File: config.mk
export PLATFORM = asap7
export DESIGN_NAME = finish_controller
export DESIGN_NICKNAME = d
export VERILOG_FILES = /design/src/rtl/finish_controller.sv
export SDC_FILE = /design/constraint.sdc
export NUM_CORES = 1
export LEC_CHECK = 0
export ABC_AREA = 0
export CAP_MARGIN = 20
export CORE_MARGIN = 1.5
export CORE_UTILIZATION = 40
export CORNER = BC
export CTS_BUF_LIST = BUFx4_ASAP7_75t_R
export DETAILED_ROUTE_END_ITERATION = 16
export DONT_BUFFER_PORTS = 1
export HOLD_SLACK_MARGIN = 5.0
export SYNTH_ARGS = -nofsm -noshare
export SYNTH_HDL_FRONTEND = slang
export SYNTH_SLANG_ARGS = --single-unit
File: constraint.sdc
# times in ps, capacitances in fF
create_clock -name clk -period 300 [get_ports clk]
set_input_delay 45 -clock clk [delete_from_list [all_inputs] [get_ports clk]]
set_output_delay 45 -clock clk [all_outputs]
set_load 5 [all_outputs]
File: src/rtl/finish_controller.sv
// rtl/finish_controller.sv - end-of-simulation arbiter with drain delay and heartbeat watchdog
module finish_controller #(
    parameter int NUM_REQ        = 4,
    parameter int DRAIN_CYCLES   = 4,
    parameter int TIMEOUT_CYCLES = 1000,
    localparam int WIN_W = (NUM_REQ > 1) ? $clog2(NUM_REQ) : 1
) (
    input  logic               clk,
    input  logic               reset,
    input  logic [NUM_REQ-1:0] end_req,
    input  logic [NUM_REQ-1:0] end_fail,
    input  logic               heartbeat,
    output logic [NUM_REQ-1:0] end_ack,
    output logic [WIN_W-1:0]   winner,
    output logic [1:0]         exit_code,
    output logic               finish,
    output logic               done
);

    localparam int WD_W = (TIMEOUT_CYCLES > 0) ? $clog2(TIMEOUT_CYCLES + 1) : 1;
    localparam logic [WD_W-1:0] WD_MAX  = WD_W'(TIMEOUT_CYCLES);
    localparam logic [WD_W-1:0] WD_LAST = WD_W'(TIMEOUT_CYCLES - 1);
    localparam logic [7:0]      DRAIN_LAST = 8'(DRAIN_CYCLES - 1);

    localparam logic [1:0] CODE_PASS    = 2'b00;
    localparam logic [1:0] CODE_FAIL    = 2'b01;
    localparam logic [1:0] CODE_TIMEOUT = 2'b10;

    typedef enum logic [1:0] {RUN, DRAIN, FINISH, DONE} state_t;

    state_t             state_q, state_d;
    logic [WD_W-1:0]    wd_q, wd_d;
    logic [7:0]         drain_q, drain_d;
    logic [NUM_REQ-1:0] ack_d;
    logic [WIN_W-1:0]   winner_d;
    logic [1:0]         code_d;
    logic               finish_d;
    logic               done_d;

    logic [NUM_REQ-1:0] grant_onehot;
    logic [WIN_W-1:0]   grant_idx;
    logic               any_fail;
    logic               timeout_hit;
    logic               enter_end;

    // Lowest-index requester wins; scanning downward leaves the lowest set bit last.
    always_comb begin
        grant_onehot = '0;
        grant_idx    = '0;
        for (int i = NUM_REQ - 1; i >= 0; i--) begin
            if (end_req[i]) begin
                grant_onehot = NUM_REQ'(1) << i;
                grant_idx    = WIN_W'(i);
            end
        end
    end

    assign any_fail    = |(end_req & end_fail);
    assign timeout_hit = (TIMEOUT_CYCLES != 0) && !heartbeat && (wd_q >= WD_LAST);

    always_comb begin
        state_d   = state_q;
        wd_d      = wd_q;
        drain_d   = drain_q;
        ack_d     = '0;
        winner_d  = winner;
        code_d    = exit_code;
        finish_d  = 1'b0;
        done_d    = done;
        enter_end = 1'b0;

        case (state_q)
            RUN: begin
                if (|end_req) begin
                    ack_d     = grant_onehot;
                    winner_d  = grant_idx;
                    code_d    = any_fail ? CODE_FAIL : CODE_PASS;
                    enter_end = 1'b1;
                end else if (timeout_hit) begin
                    winner_d  = '0;
                    code_d    = CODE_TIMEOUT;
                    enter_end = 1'b1;
                end else if (heartbeat) begin
                    wd_d = '0;
                end else if (wd_q != WD_MAX) begin
                    wd_d = wd_q + 1'b1;
                end

                if (enter_end) begin
                    drain_d = '0;
                    if (DRAIN_CYCLES == 0) begin
                        state_d  = FINISH;
                        finish_d = 1'b1;
                    end else begin
                        state_d = DRAIN;
                    end
                end
            end
            DRAIN: begin
                // A late failure can only turn a pass into a fail; timeouts stay timeouts.
                if (exit_code == CODE_PASS && any_fail) begin
                    code_d = CODE_FAIL;
                end
                if (drain_q == DRAIN_LAST) begin
                    state_d  = FINISH;
                    finish_d = 1'b1;
                end else begin
                    drain_d = drain_q + 1'b1;
                end
            end
            FINISH: begin
                state_d = DONE;
                done_d  = 1'b1;
            end
            DONE: begin
                state_d = DONE;
            end
            default: begin
                state_d = RUN;
            end
        endcase
    end

    always_ff @(posedge clk) begin
        if (reset) begin
            state_q   <= RUN;
            wd_q      <= '0;
            drain_q   <= '0;
            end_ack   <= '0;
            winner    <= '0;
            exit_code <= CODE_PASS;
            finish    <= 1'b0;
            done      <= 1'b0;
        end else begin
            state_q   <= state_d;
            wd_q      <= wd_d;
            drain_q   <= drain_d;
            end_ack   <= ack_d;
            winner    <= winner_d;
            exit_code <= code_d;
            finish    <= finish_d;
            done      <= done_d;
        end
    end

endmodule

==> impl_metrics.toml, run 1 <==
[status]
status = "finished, final reports clean"

[routing]
totalWireLength_um = 369
wl_m4_um = 34
drt-m2-wl_um = 173
avgRoutedWirePerCell_um = 1.62
avgViaCountPerCell = 6.29
drt_iter0_drc = 33
vias = 1434
drtAntennaViolNets = 0
detail_route.first_pass.iterations = 3
drc = 0
wl_m3_um = 155

[finish]
n_antenna_cell = 0
layout.nets = 186
fin_area_um2 = 23.5
n_fill_cell = 267
regArea_um2 = 8.75
drive_gt1_frac = 0.244
area_delta_synth_final_pct = 8.85
multiInputGateArea_um2 = 10.9

[placement]
place.gp.congestion = 0.498
place_area_um2 = 22.4
numPortBuffers = 0
dp_hpwl_um = 266

[clock_tree]
cts_setup_buffers = 0
cts-resized-gates = 0
clkSinkCount = 30
clockRootBuffer = "BUFx4"
cts-htree-levels = 2
clock_latency_ps = 41
cts_tree = "done"
ctsHoldBuffers = 6
cts_buffer_depth = 2
cts.clk_slew.worst_paths_ps = 16
numCtsBuffers = 5

[worst_setup_path]
worst_ep_required_time_ps = 339
r2r-end = "drain_q[2]"
startpoint_type = "register"
crit_fanout = 15
worstSetupEndpointType = "register"
r2r-start = "wd_q[0]"
reg2reg_slack_ps = 77
worstSetupPathType = "reg2reg"
reg2reg_depth = 5
cp_data_arrival_time_ps = 263

[sta]
finClkSkew_ps = 3.08
fin_tns_setup_ps = 0
final-setup-viol-count = 0
finalHoldWorstSlack_ps = 6.78
finalHoldViolCount = 0
fmax_ghz = 4.47
drv_slew = 0
worst_slew_pin_slew_ps = 95.4
post-route-period-util = 0.745
finalCriticalPeriod_ps = 223
rsz0062_at_grt = "no"
relSlewSlack = 0.702

[synthesis]
synth_top_cell_area_share = 0.405
seq_area_frac_synth = 0.405
synth-main-ff-cell = "DFFHQNx1"
ys_top_cells_by_area = "DFFHQNx1 (41%), INVx1 (5.5%), AND3x1 (4.9%)"
avgSynthCellArea_um2 = 0.128
synth_compound_area_frac = 0.201
ys_ff_latch = 30
syn-cell-area_um2 = 21.6
yosysWarningCount = 1
syn_nets = 180
synthAdderAreaFrac = 0
synth_cell_types = 31
synthCells = 169
synth_area_leader_cell = "DFFHQNx1"
post-synth-top-count-cell = "DFFHQNx1"
synth_comb_area_leader = "simple AND/OR/NAND/NOR gates"
yosys-top-cells-count = "DFFHQNx1 (30), INVx1 (27), AND3x1 (12), AO21x1 (10), NAND2x1 (10)"
async_flop_share = 0
synth_xor_area_frac = 0.0149
synth-simple-area-share = 0.290

[die]
fp.dieH_um = 10.3
start_util = 0.422
die_area_um2 = 107
io_pins = 21
core_area_um2 = 51.2
placementRows = 26
fp.dieW_um = 10.3

[worst_hold_path]
hold_path_class = "in2reg"
hold_path_depth = 2
min_to = "end_ack[1]"
worstHoldStart = "end_req[0]"

[pwr]
p_leak_nw = 13.4
ir_worst_vdd_v = 0.00304
power.density_nw_per_um2 = 12300

[grt]
grt-ovfl-total = 0
grt_usage = 0.0438
grt_pass1_wl_um = 627
grt_max_degree = 16
grt_pass1_vias = 1329

[run]
cap_viol_max_count = 0
-- metrics by stage --
stage | util | power, W | setup WS, ps | cells
2_1_floorplan | - | 0.000195 | 98.6 | 169
3_3_place_gp | 0.437 | 0.000193 | 76.6 | 214
3_5_place_dp | 0.437 | 0.000193 | 71.0 | 214
4_1_cts | 0.459 | 0.000291 | 76.7 | 228
5_1_grt | 0.459 | 0.000297 | 70.0 | 228
6_report | 0.459 | 0.000289 | 76.5 | 228
-- layer usage --
layer	part of all wire	vias to the layer above	global-route usage
M3	0.42	67	0.0733
M4	0.092	8	0.0214
M6	0	0	0
M1	-	594	-
M5	0.016	0	0.0107
M2	0.47	765	0.109
M7	0	-	0
-- layout make-up --
type                            instances  share of cell area
Timing Repair Buffer                    6              0.0186
Multi-Input combinational cell        105               0.465
Tap cell                               52              0.0645
Inverter                               27              0.0502
Clock buffer                            5              0.0217
Clock inverter                          3             0.00806
Sequential cell                        30               0.372
-- registers in the layout, indices dropped and copies added (netlist names) --
signal and cells:
done 1, drain_q 8, end_ack 4, exit_code 2, finish 1, state_q 2
wd_q 10, winner 2
-- cell usage in the layout (no fill, tap or decap), types with 2 or more instances in the layout --
cell type / count
DFFHQNx1: 30
INVx1: 27
AND3x1: 12
NAND2x1: 10
AO21x1: 10
OAI21x1: 7
NOR2x1: 7
OA21x2: 6
OR3x1: 6
BUFx2: 6
OR4x1: 5
AND2x2: 5
OR2x2: 5
BUFx4: 5
AOI211x1: 4
OR4x2: 4
AO32x1: 3
OR3x2: 2
OR2x4: 2
AND4x1: 2
AND5x1: 2
OR5x1: 2
AOI22x1: 2
AO22x1: 2
XOR2x2: 2
INVx2: 2
-- worst max-delay path, stage by stage (launching register included) --
cell	delay, ps
DFFHQNx1	46
OR3x2	32
AOI211x1	36
OAI21x1	43
AO32x1	38
AO32x1	23
-- worst max path at each step --
stage,start,cells past startpoint,end
6_report,wd_q[0],5,drain_q[2]
3_3_place_gp,wd_q[0],5,drain_q[2]
3_5_place_dp,wd_q[0],5,drain_q[2]
4_1_cts,wd_q[0],5,drain_q[2]
2_1_floorplan,end_req[2],6,wd_q[7]
5_1_grt,wd_q[0],5,drain_q[2]
-- cells by family after synthesis --
family	Yosys count
AOI/OAI and AO/OA	37
buffers and inverters	34
DFF	30
and+or+nand+nor	66
xor gates and xnor gates	2
-- where the power goes --
part	internal, W	total [W]	switching [W]
Sequential	0.000155	0.000158	0.00000316
Combinational	0.0000122	0.0000324	0.0000202
Clock	0.0000437	0.0000985	0.0000548
Total	0.000211	0.000289	0.0000782
Note: power is estimated with default switching activity, not from simulation.
==> inputs of run 2 (changes only) <==
==> constraint.sdc (replaced) <==
# times in ps, capacitances in fF
create_clock -name clk -period 204 [get_ports clk]
set_input_delay 30.6 -clock clk [delete_from_list [all_inputs] [get_ports clk]]
set_output_delay 30.6 -clock clk [all_outputs]
set_load 5 [all_outputs]
==> run 2 against run 1 <==
Die area unchanged; fmax increased by 15%; flip-flop and latch count is the same; sequential share of layout area shrank 1.8 points; global-route usage rose by 0.19 points; clock-buffer cell count did not move; total power up 50%; via count grew 5.2%; clock power increased by 48%; sequential power increased by 46%; design area grew 5.0%.
==> impl_metrics.toml, run 2 (synthesized netlist as in run 1, its figures left out) <==
[status]
status = "finished, final reports clean"

[die]
core_area_um2 = 51.2
start_util = 0.422
fp.dieW_um = 10.3
die_area_um2 = 107
placementRows = 26
io_pins = 21
fp.dieH_um = 10.3

[pwr]
power.density_nw_per_um2 = 17500
p_total_w = 0.000432
p_leak_nw = 14.9
ir_worst_vdd_v = 0.00295

[routing]
avgRoutedWirePerCell_um = 1.62
totalWireLength_um = 391
drc = 0
detail_route.first_pass.iterations = 4
drtAntennaViolNets = 0
avgViaCountPerCell = 6.24
drt_iter0_drc = 20
vias = 1509

[worst_setup_path]
critPathMostFrequentCell = "OR3x2"
worstSetupPathType = "reg2reg"
cp_cell_sequence = "OR3x2 -> OR3x2 -> OR4x2 -> OR3x1 -> AOI221x1"
max_stage_delay_ps = 44
crit_path_start = "wd_q[1]"
worst_ep_required_time_ps = 231
crit_fanout = 4
r2r-start = "wd_q[1]"
reg2reg_depth = 5
critPathSlowestCell = "DFFHQNx1"
startpoint_type = "register"
worstSetupEndpointType = "register"
cp_data_arrival_time_ps = 222

[finish]
instances_no_fill = 242
reg_top3 = "wd_q: 10 flops, drain_q: 8 flops, end_ack: 4 flops"
final_cell_mix = "DFFHQNx1 (30), INVx1 (27), AND3x1 (12)"
largest_reg_flops = 10
largest-register = "wd_q"
final_common_cell = "DFFHQNx1"
layout.nets = 200
n_antenna_cell = 0
area_delta_synth_final_pct = 14.2
drive_gt1_frac = 0.300

[clock_tree]
cts_buffer_depth = 2
cts.clk_slew.worst_paths_ps = 15
cts_tree = "done"
clock_latency_ps = 41
cts-htree-levels = 2
cts_setup_buffers = 0
numCtsBuffers = 5
clockRootBuffer = "BUFx4"
clkSinkCount = 30

[sta]
fmax_ghz = 5.13
finClkSkew_ps = 2.58
fin_tns_setup_ps = 0
post-route-period-util = 0.955
relSlewSlack = 0.778
drv_slew = 0
finalCriticalPeriod_ps = 195
worst_slew_pin_slew_ps = 71.0
finalHoldViolCount = 0
rsz0062_at_grt = "no"
final-setup-viol-count = 0

[grt]
grt.busiest_layer = "M2"
grt_use_m3 = 0.0884
grt-ovfl-total = 0
grt_use_m2 = 0.0976
grt_usage = 0.0458
grt_pass1_vias = 1454
grt_max_degree = 17
grt_pass1_wl_um = 646
m4_usage = 0.0270

[worst_hold_path]
hold_path_class = "in2reg"
hold_path_depth = 2
worstHoldStart = "heartbeat"

[placement]
numPortBuffers = 0
place.gp.congestion = 0.492
dpl.cell_count = 224
dp_hpwl_um = 284

[run]
cap_viol_max_count = 0
-- run 2: final timing paths --
kind              endpoint  slack [ps]
hold reg to reg    wd_q[9]          41
setup reg to reg   wd_q[9]           9
setup / recovery   wd_q[9]           9
hold / removal     wd_q[9]           6
-- run 2: repair_timing --
item	4_1_cts	5_1_grt
resized for setup	0	0
hold endpoints to repair	16	0
hold buffers	10	0
setup endpoints to repair	0	0
-- run 2: cell type report --
cell class              instances  area, um2
clock inverters                 3      0.190
inverters                      27       1.18
repair buffers                 20       1.60
multi-input cells             105       10.9
flip-flops and latches         30       8.75
clock buffers                   5      0.510
fillers                       282       26.5
well taps                      52       1.52
-- run 2: stage by stage --
stage	cell area, um2	util	worst slack, ps	hold slack, ps
floorplan	21.6	-	4.36	30.1
global placement	23.2	0.454	8.97	28.3
detailed placement	23.2	0.454	6.78	28.5
CTS	24.7	0.482	9.52	5.67
global route	24.7	0.482	4.69	5.82
finish	24.7	0.482	9.20	5.60
-- run 2: critical path, delay by kind of cell, from the launching register on --
family / cells / cell delay, ps
flops: 1 / 44
simple gates: 4 / 125
compound gates: 1 / 12
-- run 2: layer usage --
layer | part of all wire | vias to the layer above | wire length [um]
M1 | - | 623 | -
M2 | 0.41 | 815 | 160
M3 | 0.47 | 64 | 183
M4 | 0.10 | 7 | 40
M5 | 0.015 | 0 | 6
M6 | 0 | 0 | 0
M7 | 0 | - | 0
-- run 2: power breakdown --
group           total, W  switching [W]  internal (W)
logic          0.0000555      0.0000338     0.0000217
clock network   0.000146      0.0000816     0.0000642
registers       0.000231     0.00000344      0.000228
==> inputs of run 3 (changes only) <==
--- a/config.mk
+++ b/config.mk
@@ -8,12 +8,14 @@
 export ABC_AREA = 0
 export CAP_MARGIN = 20
 export CORE_MARGIN = 1.5
-export CORE_UTILIZATION = 40
+export CORE_UTILIZATION = 55
 export CORNER = BC
 export CTS_BUF_LIST = BUFx4_ASAP7_75t_R
 export DETAILED_ROUTE_END_ITERATION = 16
 export DONT_BUFFER_PORTS = 1
 export HOLD_SLACK_MARGIN = 5.0
+export PLACE_DENSITY = 0.73
 export SYNTH_ARGS = -nofsm -noshare
 export SYNTH_HDL_FRONTEND = slang
 export SYNTH_SLANG_ARGS = --single-unit
+export TNS_END_PERCENT = 20
==> constraint.sdc (replaced) <==
# times in ps, capacitances in fF
create_clock -name clk -period 210 [get_ports clk]
set_input_delay 31.5 -clock clk [delete_from_list [all_inputs] [get_ports clk]]
set_output_delay 31.5 -clock clk [all_outputs]
set_load 5 [all_outputs]
==> run 3 against run 2 <==
Global-route usage increased by 0.81 points; clock-buffer cell count is the same; via count is 0.33% lower; first-iteration DRC count shrank 10%; non-clock buffer count did not move; setup slack better by 4.2 ps; die area down 20%.
==> impl_metrics.toml, run 3 (synthesized netlist as in run 1, its figures left out) <==
[grt]
grt-ovfl-total = 0
grt_pass1_vias = 1467
grt_max_degree = 17
grt_pass1_wl_um = 625
grt_usage = 0.0538

[finish]
largest_reg_flops = 10
final_common_cell = "DFFHQNx1"
drive_gt1_frac = 0.296
n_antenna_cell = 0
multiInputGateArea_um2 = 10.9
area_delta_synth_final_pct = 13.0
n_fill_cell = 195
fin_area_um2 = 24.4
regArea_um2 = 8.75
layout.nets = 200
final_util = 0.661
final_cell_mix = "DFFHQNx1 (30), INVx1 (27), AND3x1 (12), BUFx2 (12)"
largest-register = "wd_q"
instances_no_fill = 233
reg_top3 = "wd_q: 10 flops, drain_q: 8 flops, end_ack: 4 flops"

[die]
die_area_um2 = 85.8
core_area_um2 = 36.9
start_util = 0.585
fp.dieW_um = 9.27
placementRows = 22
fp.dieH_um = 9.27
io_pins = 21

[clock_tree]
clkSinkCount = 30
cts_buffer_depth = 2
clock_latency_ps = 39
numCtsBuffers = 5
cts_tree = "done"
cts_setup_buffers = 0
cts-resized-gates = 0
cts.clk_slew.worst_paths_ps = 14
clockRootBuffer = "BUFx4"
cts-htree-levels = 2

[routing]
totalWireLength_um = 359
drtAntennaViolNets = 0
avgRoutedWirePerCell_um = 1.54
detail_route.first_pass.iterations = 2
avgViaCountPerCell = 6.45
vias = 1504
drt_iter0_drc = 18
drc = 0

[worst_setup_path]
worst_ep_required_time_ps = 237
worstSetupPathType = "reg2reg"
r2r-end = "wd_q[9]"
reg2reg_slack_ps = 13
cp_data_arrival_time_ps = 224
worstSetupEndpointType = "register"
crit_fanout = 4
reg2reg_depth = 5
r2r-start = "wd_q[0]"
startpoint_type = "register"

[sta]
fmax_ghz = 5.09
finalHoldViolCount = 0
worst_slew_pin_slew_ps = 70.0
post-route-period-util = 0.936
rsz0062_at_grt = "no"
drv_slew = 0
relSlewSlack = 0.781
finClkSkew_ps = 2.09
final-setup-viol-count = 0
fin_tns_setup_ps = 0
finalCriticalPeriod_ps = 197
setup_ws_ps = 13.4

[pwr]
p_leak_nw = 14.7
ir_worst_vdd_v = 0.00577
power.density_nw_per_um2 = 16800

[worst_hold_path]
hold_path_depth = 3
worstHoldStart = "end_req[0]"
hold_path_class = "in2reg"
min_to = "end_ack[1]"

[placement]
place.gp.congestion = 0.494
numPortBuffers = 0
place_area_um2 = 22.9
dp_hpwl_um = 260
post-place-ws_ps = 12.3
dpl.cell_count = 214

[run]
cap_viol_max_count = 0

[status]
status = "finished, final reports clean"
-- run 3: cell count changes in the layout (fill, tap and decap cells not counted) --
cell / change
BUFx3: -3
BUFx2: +2
BUFx6f: +1
INVx3: -1
-- run 3: timing repair --
item / CTS / global route
setup endpoints to repair: 0 / 0
endpoints found under the hold margin: 16 / 1
hold buffers: 11 / 1
-- run 3: critical path: stages (launching register included) --
cell and delay (ps):
DFFHQNx1 46, OR3x2 32, OR3x2 30, OR4x2 38
OR3x1 26, AOI221x1 11
-- run 3: area by class of cell --
| type | count | share of cell area |
|---|---|---|
| multi-input combinational | 105 | 0.448 |
| sequential | 30 | 0.359 |
| timing repair buffer | 20 | 0.0669 |
| tap | 44 | 0.0526 |
| inverter | 27 | 0.0484 |
| clock buffer | 5 | 0.0209 |
| clock inverter | 2 | 0.00478 |
-- run 3: where the power goes --
group	internal (W)	switching, W
Clock	0.0000600	0.0000725
Combinational	0.0000212	0.0000309
Sequential	0.000221	0.00000448
Total	0.000303	0.000108
-- run 3: metrics by stage --
stage          total power [W]  hold WS, ps
4_1_cts               0.000412         5.42
5_1_grt               0.000420         5.70
6_report              0.000411         6.95
3_3_place_gp          0.000279         28.4
2_1_floorplan         0.000278         31.0
3_5_place_dp          0.000279         28.4
-- run 3: worst max-delay path by stage --
stage	depth (start not counted)	endpoint	start	slack (ps)
3_5_place_dp	6	wd_q[4]	wd_q[5]	12
5_1_grt	5	wd_q[9]	wd_q[0]	9
4_1_cts	5	wd_q[9]	wd_q[0]	14
6_report	5	wd_q[9]	wd_q[0]	13
3_3_place_gp	6	wd_q[4]	wd_q[5]	14
2_1_floorplan	6	drain_q[0]	wd_q[5]	10
-- run 3: per-layer routing --
layer  vias up  track usage  wire, um
M7           -            0         0
M3          71        0.106       170
M6           0            0         0
M5           0       0.0117         4
M1         621            -         -
M2         806        0.117       145
M4           6       0.0267        38
